File: src/rtl/hit_monitor.sv
// Ghost/Pacman catch detector and lives/freeze game FSM.
// Catches are detected only on tick; a catch freezes the movers for FREEZE_TICKS ticks, then respawn pulses.
module hit_monitor #(
    parameter int HIT_DIST     = 12,
    parameter int LIVES        = 3,
    parameter int FREEZE_TICKS = 60
) (
    input  logic       clk,
    input  logic       rst,
    input  logic       tick,
    input  logic       start,
    input  logic [9:0] pac_x,
    input  logic [8:0] pac_y,
    input  logic [9:0] ghost_x,
    input  logic [8:0] ghost_y,
    output logic       hit,
    output logic       respawn,
    output logic       freeze,
    output logic [1:0] lives,
    output logic       game_over,
    output logic [1:0] state
);

    typedef enum logic [1:0] {
        IDLE = 2'b00,
        PLAY = 2'b01,
        FRZ  = 2'b10,
        OVER = 2'b11
    } state_t;

    state_t      st, st_nx;
    logic [1:0]  lives_nx;
    logic [7:0]  cnt, cnt_nx;
    logic        hit_nx, resp_nx;
    logic [10:0] dx;
    logic [9:0]  dy;
    logic        overlap;

    // One extra bit so the subtraction never wraps before the compare.
    always_comb begin
        dx = (pac_x >= ghost_x) ? ({1'b0, pac_x} - {1'b0, ghost_x})
                                : ({1'b0, ghost_x} - {1'b0, pac_x});
        dy = (pac_y >= ghost_y) ? ({1'b0, pac_y} - {1'b0, ghost_y})
                                : ({1'b0, ghost_y} - {1'b0, pac_y});
        overlap = (dx < 11'(HIT_DIST)) && (dy < 10'(HIT_DIST));
    end

    always_comb begin
        st_nx    = st;
        lives_nx = lives;
        cnt_nx   = cnt;
        hit_nx   = 1'b0;
        resp_nx  = 1'b0;
        case (st)
            IDLE, OVER: begin
                if (start) begin
                    lives_nx = 2'(LIVES);
                    st_nx    = PLAY;
                end
            end
            PLAY: begin
                if (tick && overlap) begin
                    hit_nx = 1'b1;
                    if (lives > 2'd1) begin
                        lives_nx = lives - 2'd1;
                        cnt_nx   = 8'(FREEZE_TICKS);
                        st_nx    = FRZ;
                    end else begin
                        lives_nx = 2'd0;
                        st_nx    = OVER;
                    end
                end
            end
            FRZ: begin
                if (tick) begin
                    if (cnt <= 8'd1) begin
                        cnt_nx  = 8'd0;
                        resp_nx = 1'b1;
                        st_nx   = PLAY;
                    end else begin
                        cnt_nx = cnt - 8'd1;
                    end
                end
            end
            default: st_nx = IDLE;
        endcase
    end

    always_ff @(posedge clk or negedge rst) begin
        if (!rst) begin
            st      <= IDLE;
            lives   <= 2'd0;
            cnt     <= 8'd0;
            hit     <= 1'b0;
            respawn <= 1'b0;
        end else begin
            st      <= st_nx;
            lives   <= lives_nx;
            cnt     <= cnt_nx;
            hit     <= hit_nx;
            respawn <= resp_nx;
        end
    end

    // OVER also holds the movers, hence freeze on the state MSB.
    assign freeze    = st[1];
    assign game_over = (st == OVER);
    assign state     = st;

endmodule

File: config.mk
export PLATFORM = asap7
export DESIGN_NAME = hit_monitor
export DESIGN_NICKNAME = d
export VERILOG_FILES = /design/src/rtl/hit_monitor.sv
export SDC_FILE = /design/constraint.sdc
export NUM_CORES = 1
export LEC_CHECK = 0
export ABC_AREA = 1
export BUFFER_PORTS_ARGS = -buffer_cell BUFx2_ASAP7_75t_R
export CORE_AREA = 1 1 12.6 12.8
export CORNER = TC
export DETAILED_ROUTE_END_ITERATION = 16
export DIE_AREA = 0 0 13.6 13.8
export PLACE_DENSITY = 0.77
export SLEW_MARGIN = 10
export SYNTH_ARGS = -nofsm -noshare
export SYNTH_HDL_FRONTEND = slang
export SYNTH_SLANG_ARGS = --single-unit
File: constraint.sdc
# times in ps, capacitances in fF
create_clock -name clk -period 494 [get_ports clk]
set_clock_uncertainty 10 [all_clocks]
set_input_delay 148.2 -clock clk [delete_from_list [all_inputs] [get_ports clk]]
set_output_delay 148.2 -clock clk [all_outputs]
set_load 2 [all_outputs]
[Word-level counts from Yosys, hierarchy flattened]
Index checks and enable logic that the tools add are counted.
Storage, ports and cells
  flip-flop bits (word level): 14
  input port bits: 42
Operators by class
  add/subtract/negate cells: 6
  magnitude comparators: 6
  equality and inequality tests: 8
  muxes and demuxes: 22
  reductions and logical operators: 9
Operator list (count)
  $mux W8: 4
  $sub A10 B10 Y11: 2
  $sub A9 B9 Y10: 2
  $pmux W8 S2: 1
  $mux W2: 7
  $lt A11 B4 Y1 const B: 1
  $mux W11: 1
  $ge A10 B10 Y1: 1
  $lt A10 B4 Y1 const B: 1
  $mux W10: 1
  $ne A2 B2 Y1 const B: 5
  $ge A9 B9 Y1: 1
  $le A8 B1 Y1 const B: 1
  $reduce_and A4 Y1: 2
  $sub A8 B1 Y8 const B: 1
  $mux W1: 6
  $pmux W2 S3: 1
  $eq A2 B2 Y1 const B: 2
  $pmux W2 S2: 1
  $reduce_bool A2 Y1: 2
  $reduce_and A3 Y1: 1
  $eq A2 B1 Y1 const B: 1
  $gt A2 B1 Y1 const B: 1
  $logic_and A1 B1 Y1: 2
  3 further kinds: 3

[Depth between registers and ports, before layout]
Gate-level depths: netlist (run 1).
  word-level depth: 7
  mapped depth: 18

[Worst setup path before layout (run 1)]
No wires, ideal clock.
  path kind: input -> register
  from: input ghost_x[8]
  to: register cnt[6]
  data arrival time: 476.0 ps
  path slack: -20.6 ps
  stages on the path: 17
  path buffers: 2
  cells stage by stage: XOR2x2 -> INVx2 -> NAND2x2 -> NOR2x2 -> AOI21x1 -> NAND2x2 -> BUFx12f -> NAND2x1 -> OAI21x1 -> NAND2x1 -> NAND2x1 -> NOR2x1 -> NAND2x1 -> AOI21x1 -> BUFx12f -> NAND2x2 -> OAI21x1
On the way
  word-level cells in the longest chain between the ends: 7
Ends and longest elaborated chain
  start: declaration: RTL line 14  | input logic [9:0] ghost_x,
  $sub A10 B10 Y11, or another cell as far along: RTL line 42  | : ({1'b0, ghost_x} - {1'b0, pac_x});
  $mux W11 (*): RTL line 41  | dx = (pac_x >= ghost_x) ? ({1'b0, pac_x} - {1'b0, ghost_x})
  $lt A11 B4 Y1 (*): RTL line 45  | overlap = (dx < 11'(HIT_DIST)) && (dy < 10'(HIT_DIST));
  $logic_and A1 B1 Y1 (*): RTL line 45
  $logic_and A1 B1 Y1 (*): RTL line 62  | if (tick && overlap) begin
  $ne A2 B2 Y1 (no source line) (*)
  $reduce_and A4 Y1 (no source line) (*)
  end signal: assignment: RTL line 99  | cnt <= cnt_nx;
  end: declaration: RTL line 33  | logic [7:0] cnt, cnt_nx;
Mark *: on every way between the ends. The rest lies on a longest branch, timed or not.
A chain may end at the register's enable or synchronous reset.

[Worst setup path after layout (run 1)]
  from: input pac_x[6]
  to: register cnt[1]
On the way
  word-level cells in the longest chain between the ends: 7
Ends and longest elaborated chain
  start: declaration: RTL line 12  | input logic [9:0] pac_x,
  $sub A10 B10 Y11, or another cell as far along: RTL line 42
  $mux W11 (*): RTL line 41
  $lt A11 B4 Y1 (*): RTL line 45
  $logic_and A1 B1 Y1 (*): RTL line 45
  $logic_and A1 B1 Y1 (*): RTL line 62
  $ne A2 B2 Y1 (no source line) (*)
  $reduce_and A4 Y1 (no source line) (*)
Marks and branches as above.

==> results of run 1 <==
## per-layer routing
layer,track usage,up-vias,routed length [µm]
M3,0.1854,184,652
M5,0.01734,0,38
M6,0,0,0
M7,0,-,0
M4,0.008412,32,76
M2,0.1814,2695,434
M1,-,2165,-
## cells in the final DEF, fill, tap and decap left out, drive strengths merged
master     instances
OR3                2
NOR3               6
NAND2             97
OAI21             75
NAND3             12
TIEHI             14
AND4               2
AO21              16
XOR2              28
DFFASRHQN         14
AND2              11
XNOR2             17
AND3              10
OR2                1
NOR2             100
AOI211             1
AOI22              1
OR4                1
AOI21             61
BUF              198
INV               78
OA21              11
## power breakdown
part	leakage [nW]	switching, mW	internal [mW]	total (mW)
sequential	2.24	0.0114	0.0408	0.0522
clock	0.358	0.00979	0.0110	0.0208
combinational	59.1	0.161	0.135	0.296
## cells by family (layout without fill, tap and decap cells)
| logic type | count (synthesis) | after routing | synth area share |
|---|---|---|---|
| xor+xnor | 45 | 45 | 0.1230 |
| flops | 14 | 14 | 0.09023 |
| simple gates | 242 | 242 | 0.3971 |
| other cells | 1 | 14 | 0.0007437 |
| buf+inv | 82 | 276 | 0.07090 |
| compound gates | 165 | 165 | 0.3180 |
## stage by stage
stage	hold WS (ps)	TNS [ps]
floorplan	43.31	-149.8
global placement	45.46	-141.6
detailed placement	48.49	-267.4
CTS	48.08	0
global route	49.92	0
finish	47.63	0
## sequential cells by signal, summed over array words and instances, names as in the netlist
signal   flops
hit          1
lives        2
state        2
respawn      1
cnt          8
## path summary, 6_finish.rpt
check,from,to,cells past startpoint
max,pac_x[6],cnt[1]$_DFFE_PN0P_,17
min,cnt[7]$_DFFE_PN0P_,cnt[7]$_DFFE_PN0P_,1
max reg2reg,state[0]$_DFFE_PN0P_,cnt[1]$_DFFE_PN0P_,8
min reg2reg,cnt[7]$_DFFE_PN0P_,cnt[7]$_DFFE_PN0P_,1
max in group asynchronous,rst,hit$_DFF_PN0_,1
min in group asynchronous,rst,cnt[2]$_DFFE_PN0P_,1
## area by class of cell
| class | instances | share of cell area |
|---|---|---|
| Multi-Input combinational cell | 452 | 0.6275 |
| Clock buffer | 3 | 0.003888 |
| Timing Repair Buffer | 195 | 0.2179 |
| Tie cell | 14 | 0.007776 |
| Inverter | 78 | 0.04370 |
| Sequential cell | 14 | 0.06739 |
| Tap cell | 86 | 0.03185 |
==> impl_metrics.env, run 1 <==
export IMPL_post_cts_setup_buffer_count=0
export IMPL_cts_path_max_buffers=2
export IMPL_yosysMostFrequentCell="NOR2x1"
export IMPL_grt_use_total=0.08201
export IMPL_drtIter0Drc=30
export IMPL_hold_path_class="register to register"
export IMPL_path_buf_inv=4
export IMPL_gp_congestion=0.5769
export IMPL_yosys_area_top_type="OAI21x1"
export IMPL_synth_top_flop_cell="DFFASRHQNx1"
export IMPL_setup_slack_ps=28.01
export IMPL_status="finished, final reports clean"
export IMPL_diodes=0
export IMPL_multiInputGateArea_um2=49.41
export IMPL_clk_insertion_delay_late_ps=48
export IMPL_grt_pass1_vias=5140
export IMPL_cpLargestDelayFamily="simple AND/OR/NAND/NOR gates"
export IMPL_antenna_left=0
export IMPL_post_dp_cell_area_um2=78.44
export IMPL_ctsHoldBuffers=0
export IMPL_crit_type="input port to register"
export IMPL_cts_sinks=14
export IMPL_crit_fanout=15
export IMPL_rsz0062_at_grt="no"
export IMPL_dieArea_um2=187.7
export IMPL_vias=5076
export IMPL_drive_above_1_share=0.3717
export IMPL_nFillCells=691
export IMPL_power_density_nw_per_um2=4686
export IMPL_leakagePower_nw=61.72
export IMPL_grt_max_degree=16
export IMPL_detail_route_wl_per_cell_um=1.426
export IMPL_fin_crit_sh=0.9433
export IMPL_path_common_cell="NAND2x1"
export IMPL_slew_headroom=0.7381
export IMPL_ios=50
export IMPL_dpl_hpwl_um=1138
export IMPL_crit_chain="BUFx2 -> BUFx3 -> XOR2x2 -> NOR2x1 -> NAND2x1 -> NOR3x1 -> NOR2x2 -> NOR2x1 -> OAI21x1 -> INVx1 -> NAND2x1 -> NOR2x1 -> NAND2x1 -> AOI21x1 -> BUFx6f -> NAND2x1 -> OAI21x1"
export IMPL_syn_area_um2=58.82
export IMPL_ys_seq_area_frac=0.09023
export IMPL_end_kind="register"
export IMPL_ys_warnings_count=1
export IMPL_slew_viol_final=0
export IMPL_firstDrtPassIters=3
export IMPL_routed_via_density=6.029
export IMPL_core_area_um2=134.2
export IMPL_numCtsBuffers=3
export IMPL_tightest_slew_ps=83.80
export IMPL_synth_top_cells_by_count="NOR2x1, NAND2x1, INVx1"
export IMPL_start_util=0.4384
export IMPL_grt_pass1_wl_um=2110
export IMPL_maxCapViolCount=0
export IMPL_fmax_mhz=2146
export IMPL_synth_area_leaders="OAI21x1, NOR2x1, NAND2x1"
export IMPL_hold_viol_final=0
export IMPL_placedCellCount=839
export IMPL_numPortBuffers=49
export IMPL_globalRouteOverflowTotal=0
export IMPL_ys_ff_latch=14
export IMPL_path_clk_slew_ps=17
export IMPL_crit_arrival_ps=499
export IMPL_area_sequential_um2=5.307
export IMPL_r2r_slack_ps=169
export IMPL_synthDistinctLibCells=29
export IMPL_async_reset_ff_frac=1.000
export IMPL_die_height_um=13.80
export IMPL_vdd_drop_max_mv=1.601
export IMPL_max_stage_delay_ps=34
export IMPL_synth_top_cell_area_share=0.1487
export IMPL_synthCells=549
export IMPL_final_cells=842
export IMPL_rows=43
export IMPL_die_w_um=13.60
export IMPL_place_ws_ps=-23.93
export IMPL_critPathSlowestCell="XOR2x2"
export IMPL_setup_violations=0
export IMPL_htree_levels=1
export IMPL_fin_crit_ps=466.0
export IMPL_area_growth_pct=33.89
export IMPL_total_power_uw=369.0
export IMPL_layout_nets=800
export IMPL_root_buffer="BUFx4"
export IMPL_avgSynthCellArea_um2=0.1071
export IMPL_final_util=0.5869
export IMPL_start_kind="input port"
export IMPL_wl_um=1201
export IMPL_fin_area_um2=78.75
export IMPL_cp_required_ps=527
export IMPL_post_cts_resized=0
export IMPL_drc=0
export IMPL_cts_tree="built"
(Power assumes the default switching activity.)
==> inputs of run 2 (changes only) <==
--- a/config.mk
+++ b/config.mk
@@ -7,11 +7,11 @@
 export LEC_CHECK = 0
 export ABC_AREA = 1
 export BUFFER_PORTS_ARGS = -buffer_cell BUFx2_ASAP7_75t_R
-export CORE_AREA = 1 1 12.6 12.8
+export CORE_AREA = 1 1 11.5 11.7
 export CORNER = TC
 export DETAILED_ROUTE_END_ITERATION = 16
-export DIE_AREA = 0 0 13.6 13.8
-export PLACE_DENSITY = 0.77
+export DIE_AREA = 0 0 12.5 12.7
+export PLACE_DENSITY = 0.89
 export SLEW_MARGIN = 10
 export SYNTH_ARGS = -nofsm -noshare
 export SYNTH_HDL_FRONTEND = slang
==> impl_metrics.env, run 2 (same netlist as run 1, synthesis figures left out) <==
export IMPL_grt_pass1_vias=5174
export IMPL_gp_congestion=0.5857
export IMPL_wl_m2_um=419
export IMPL_swShare=0.4996
export IMPL_die_height_um=12.70
export IMPL_pwr_share_clk=0.064
export IMPL_cts_path_max_buffers=2
export IMPL_fin_crit_ps=483.2
export IMPL_antenna_left=0
export IMPL_total_power_uw=370.6
export IMPL_globalRouteOverflowTotal=0
export IMPL_p_comb_frac=0.794
export IMPL_layout_nets=792
export IMPL_routed_via_density=6.138
export IMPL_die_w_um=12.50
export IMPL_rr_worst_depth=8
export IMPL_top_register="cnt"
export IMPL_status="finished, final reports clean"
export IMPL_tightest_slew_ps=83.52
export IMPL_hold_viol_final=0
export IMPL_maxCapViolCount=0
export IMPL_dieArea_um2=158.8
export IMPL_m3_length_um=735
export IMPL_drive_above_1_share=0.3658
export IMPL_cts_sinks=14
export IMPL_slew_headroom=0.7390
export IMPL_wl_um=1266
export IMPL_firstDrtPassIters=3
export IMPL_slew_viol_final=0
export IMPL_numCtsBuffers=3
export IMPL_clk_insertion_delay_late_ps=43
export IMPL_vias=5076
export IMPL_fmax_mhz=2069
export IMPL_crit_type="input port to register"
export IMPL_cts_tree="built"
export IMPL_hold_path_class="register to register"
export IMPL_crit_fanout=15
export IMPL_finalSetupTns_ps=0
export IMPL_pwr_share_seq=0.142
export IMPL_p_sw_uw=185.2
export IMPL_fin_crit_sh=0.9782
export IMPL_end_kind="register"
export IMPL_grt_use_total=0.1005
export IMPL_p_int_uw=185.4
export IMPL_grt_pass1_wl_um=2158
export IMPL_largest_register_ffs=8
export IMPL_drtIter0Drc=45
export IMPL_dpl_hpwl_um=1197
export IMPL_power_density_nw_per_um2=4772
export IMPL_area_growth_pct=32.05
export IMPL_leakagePower_nw=60.49
export IMPL_cp_required_ps=519
export IMPL_start_kind="input port"
export IMPL_root_buffer="BUFx2"
export IMPL_core_area_um2=109.7
export IMPL_ios=50
export IMPL_final_common_cell="BUFx3"
export IMPL_vdd_drop_max_mv=3.373
export IMPL_rsz0062_at_grt="no"
export IMPL_nFillCells=516
export IMPL_mostFrequentLayoutCells="BUFx3, NOR2x1, NAND2x1, INVx1, OAI21x1"
export IMPL_setup_violations=0
export IMPL_path_clk_slew_ps=24
export IMPL_grt_max_degree=16
export IMPL_htree_levels=1
export IMPL_m4_wirelength_um=81
export IMPL_drc=0
export IMPL_start_util=0.5359
export IMPL_crit_arrival_ps=509
export IMPL_min_path_cells=1
export IMPL_diodes=0
export IMPL_numPortBuffers=49
export IMPL_detail_route_wl_per_cell_um=1.531
export IMPL_rows=39
## run 2: worst max-delay path, stage by stage
cell,delay (ps)
BUFx2,19
XOR2x2,39
BUFx3,23
NOR2x1,15
NAND2x1,24
NOR3x1,26
NOR2x2,27
NOR2x1,26
OAI21x1,19
INVx1,13
NAND2x1,13
NOR2x1,12
NAND2x1,18
AOI21x1,15
BUFx6f,33
NAND2x1,20
OAI21x1,13
## run 2: final timing paths
| kind | from | end | slack, ps |
|---|---|---|---|
| max | ghost_x[8] | cnt[5]$_DFFE_PN0P_ | 11 |
| min | cnt[7]$_DFFE_PN0P_ | cnt[7]$_DFFE_PN0P_ | 45 |
| min reg2reg | cnt[7]$_DFFE_PN0P_ | cnt[7]$_DFFE_PN0P_ | 45 |
| max in group asynchronous | rst | cnt[6]$_DFFE_PN0P_ | 358 |
| max reg2reg | state[0]$_DFFE_PN0P_ | cnt[5]$_DFFE_PN0P_ | 162 |
| min in group asynchronous | rst | cnt[2]$_DFFE_PN0P_ | 94 |
## run 2: layout make-up
| type | count | area, µm² | area share |
|---|---|---|---|
| timing repair buffer | 187 | 16.23 | 0.2089 |
| tie | 14 | 0.6124 | 0.007884 |
| multi-input combinational | 452 | 49.41 | 0.6362 |
| sequential | 14 | 5.307 | 0.06833 |
| clock buffer | 4 | 0.3937 | 0.005069 |
| tap | 78 | 2.274 | 0.02928 |
| inverter | 78 | 3.441 | 0.04430 |
## run 2: metrics by stage
stage / util / instances / setup WS (ps) / cell area, µm² / hold slack, ps
6_report: 0.7077 / 827 / 10.77 / 77.67 / 45.18
2_1_floorplan: - / 562 / -19.55 / 59.49 / 43.31
3_3_place_gp: 0.7033 / 822 / -18.02 / 77.19 / 45.58
5_1_grt: 0.7077 / 827 / 0.7064 / 77.67 / 48.17
3_5_place_dp: 0.7033 / 822 / -32.91 / 77.19 / 46.40
4_1_cts: 0.7069 / 826 / 15.55 / 77.58 / 45.40
## run 2: power groups by stage
stage / combinational [mW] / sequential, mW / clock [mW]
finish: 0.294 / 0.0525 / 0.0238
global route: 0.307 / 0.0532 / 0.0250
CTS: 0.294 / 0.0523 / 0.0241
detailed placement: 0.293 / 0.0529 / 0
global placement: 0.286 / 0.0526 / 0
floorplan: 0.218 / 0.0515 / 0
## run 2: repair_timing
item | CTS | global route
resized for setup | 0 | 0
setup endpoints to repair | 0 | 2
hold buffers | 0 | 0
setup buffers | 0 | 1
## run 2: routing by layer
metal	global-route usage	share of wire
M7	0	0
M6	0	0
M5	0.01391	0.024
M4	0.01539	0.064
M3	0.2459	0.58
M2	0.2014	0.33
==> inputs of run 3 (changes only) <==
==> config.mk (replaced) <==
export PLATFORM = asap7
export DESIGN_NAME = hit_monitor
export DESIGN_NICKNAME = d
export VERILOG_FILES = /design/src/rtl/hit_monitor.sv
export SDC_FILE = /design/constraint.sdc
export NUM_CORES = 1
export LEC_CHECK = 0
export BUFFER_PORTS_ARGS = -buffer_cell BUFx2_ASAP7_75t_R
export CORE_AREA = 1 1 10.1 10.3
export CORNER = TC
export DETAILED_ROUTE_END_ITERATION = 16
export DIE_AREA = 0 0 11.1 11.3
export PLACE_DENSITY = 0.88
export SLEW_MARGIN = 10
export SYNTH_ARGS = -nofsm -noshare
export SYNTH_HDL_FRONTEND = slang
export SYNTH_SLANG_ARGS = --single-unit
==> impl_metrics.env, run 3 <==
export IMPL_synthDistinctLibCells=42
export IMPL_synth_top_cell_area_share=0.1238
export IMPL_syn_area_um2=42.88
export IMPL_crit_end="state[0]$_DFFE_PN0P_"
export IMPL_ctsHoldBuffers=0
export IMPL_wl_m2_um=360
export IMPL_nFillCells=372
export IMPL_hold_viol_final=0
export IMPL_status="finished with violations"
export IMPL_slew_viol_final=0
export IMPL_cts_tree="built"
export IMPL_multiInputGateArea_um2=35.39
export IMPL_fin_crit_ps=513.7
export IMPL_cts_path_max_buffers=2
export IMPL_diodes=0
export IMPL_core_area_um2=83.28
export IMPL_leakagePower_nw=52.42
export IMPL_rsz0062_at_grt="yes"
export IMPL_start_kind="input port"
export IMPL_layout_nets=595
export IMPL_synth_top_cells_by_count="INVx1, NAND2x1, OA21x2"
export IMPL_hold_path_class="register to register"
export IMPL_drc=0
export IMPL_numCtsBuffers=3
export IMPL_path_clk_slew_ps=26
export IMPL_die_w_um=11.10
export IMPL_avgSynthCellArea_um2=0.1140
export IMPL_m4_wirelength_um=113
export IMPL_antenna_left=0
export IMPL_timing_rr_end="state[0]$_DFFE_PN0P_"
export IMPL_vdd_drop_max_mv=1.084
export IMPL_wl_um=1123
export IMPL_routed_top_layer="M5"
export IMPL_synthCells=376
export IMPL_vias=4373
export IMPL_slew_headroom=0.7270
export IMPL_cts_sinks=14
export IMPL_timing_rr_start="state[0]$_DFFE_PN0P_"
export IMPL_power_density_nw_per_um2=3485
export IMPL_timing_hold_ws_ps=57.32
export IMPL_dpl_hpwl_um=854.8
export IMPL_numPortBuffers=49
export IMPL_tightest_slew_ps=87.37
export IMPL_dieArea_um2=125.4
export IMPL_cp_required_ps=522
export IMPL_ys_warnings_count=1
export IMPL_grt_pass1_vias=4113
export IMPL_fmax_mhz=1947
export IMPL_area_sequential_um2=5.307
export IMPL_ios=50
export IMPL_start_util=0.5149
export IMPL_gp_congestion=0.5660
export IMPL_end_kind="register"
export IMPL_rows=34
export IMPL_crit_type="input port to register"
export IMPL_drive_above_1_share=0.5598
export IMPL_total_power_uw=210.8
export IMPL_crit_fanout=6
export IMPL_area_growth_pct=41.04
export IMPL_top_register="cnt"
export IMPL_m3_length_um=600
export IMPL_ys_seq_area_frac=0.1238
export IMPL_async_reset_ff_frac=1.000
export IMPL_root_buffer="BUFx2"
export IMPL_largest_register_ffs=8
export IMPL_yosysMostFrequentCell="INVx1"
export IMPL_firstDrtPassIters=3
export IMPL_grt_use_total=0.1006
export IMPL_setup_violations=8
export IMPL_globalRouteOverflowTotal=0
export IMPL_rr_worst_depth=7
export IMPL_synth_area_leaders="DFFASRHQNx1, XNOR2x2, OA21x2"
export IMPL_violations="setup timing"
export IMPL_crit_arrival_ps=541
export IMPL_setup_slack_ps=-19.69
export IMPL_final_common_cell="BUFx3"
export IMPL_die_height_um=11.30
export IMPL_mostFrequentLayoutCells="BUFx3, BUFx2, INVx1, NAND2x1, OA21x2"
export IMPL_grt_max_degree=15
export IMPL_r2r_slack_ps=109
export IMPL_crit_start="ghost_x[5]"
export IMPL_drtIter0Drc=122
export IMPL_fin_crit_sh=1.040
export IMPL_grt_pass1_wl_um=1708
export IMPL_maxCapViolCount=0
export IMPL_clk_insertion_delay_late_ps=43
export IMPL_ys_ff_latch=14
export IMPL_detail_route_wl_per_cell_um=1.811
export IMPL_final_util=0.7262
export IMPL_routed_via_density=7.053
export IMPL_synth_top_flop_cell="DFFASRHQNx1"
export IMPL_htree_levels=1
export IMPL_yosys_area_top_type="DFFASRHQNx1"
run 3: layout make-up:
class | count | area share
Tie cell | 14 | 0.01013
Clock buffer | 4 | 0.006509
Tap cell | 68 | 0.03279
Multi-Input combinational cell | 312 | 0.5851
Sequential cell | 14 | 0.08775
Inverter | 43 | 0.03279
Timing Repair Buffer | 165 | 0.2449
run 3: metrics by stage:
stage | setup TNS [ps] | std cells | cell area (µm²) | setup slack [ps]
after floorplan | -468.7 | 389 | 43.87 | -51.96
after global placement | -548.9 | 606 | 58.22 | -55.12
after detailed placement | -626.9 | 606 | 58.22 | -61.12
after CTS | -7.834 | 613 | 59.43 | -5.084
after global routing | -84.51 | 620 | 60.48 | -20.05
final | -70.43 | 620 | 60.48 | -19.69
run 3: kinds of logic (layout without fill, tap and decap cells):
logic type               after synthesis  count (layout)  synth area share
AND/OR/NAND/NOR                      157             157            0.3441
AO/OA/AOI/OAI                        117             117            0.3421
buffers and inverters                 49             212           0.05508
XOR/XNOR                              26              26           0.09725
flip-flops                            14              14            0.1238
adder cells (fa/ha/maj)               12              12           0.03672
other                                  1              14          0.001020
run 3: power breakdown:
group          internal (mW)  total (mW)  switching (mW)
clock network         0.0130      0.0240          0.0110
registers             0.0267      0.0298         0.00311
logic                 0.0864       0.157          0.0706
total                  0.126       0.211          0.0847
run 3: worst max-delay path: stages:
cell and delay (ps):
BUFx12f 12, XNOR2x2 36, AND2x4 21, AO32x1 36
AO21x2 37, OA21x2 29, OA21x2 26, OR4x1 37
OR5x1 50, OR5x1 61, OA211x2 45
run 3: what timing repair did:
action	4_1_cts	5_1_grt
setup buffers	3	8
endpoints found under the hold margin	0	0
pin swaps	10	29
endpoints found under the setup margin	8	8
gates resized for setup	16	15
run 3: how the worst min path moves through the flow:
| stage | start | to | slack (ps) | cells after the start |
|---|---|---|---|---|
| after floorplan | cnt[7]$_DFFE_PN0P_ | cnt[7]$_DFFE_PN0P_ | 54 | 2 |
| after global placement | cnt[7]$_DFFE_PN0P_ | cnt[7]$_DFFE_PN0P_ | 58 | 2 |
| after detailed placement | cnt[7]$_DFFE_PN0P_ | cnt[7]$_DFFE_PN0P_ | 58 | 2 |
| after CTS | cnt[7]$_DFFE_PN0P_ | cnt[7]$_DFFE_PN0P_ | 58 | 2 |
| after global routing | cnt[7]$_DFFE_PN0P_ | cnt[7]$_DFFE_PN0P_ | 62 | 2 |
| final | cnt[7]$_DFFE_PN0P_ | cnt[7]$_DFFE_PN0P_ | 57 | 2 |
run 3: routing by layer:
| metal | global-route usage | up-vias |
|---|---|---|
| M1 | - | 1716 |
| M2 | 0.2069 | 2291 |
| M3 | 0.2318 | 312 |
| M4 | 0.01873 | 54 |
| M5 | 0.02457 | 0 |
| M6 | 0 | 0 |
| M7 | 0 | - |
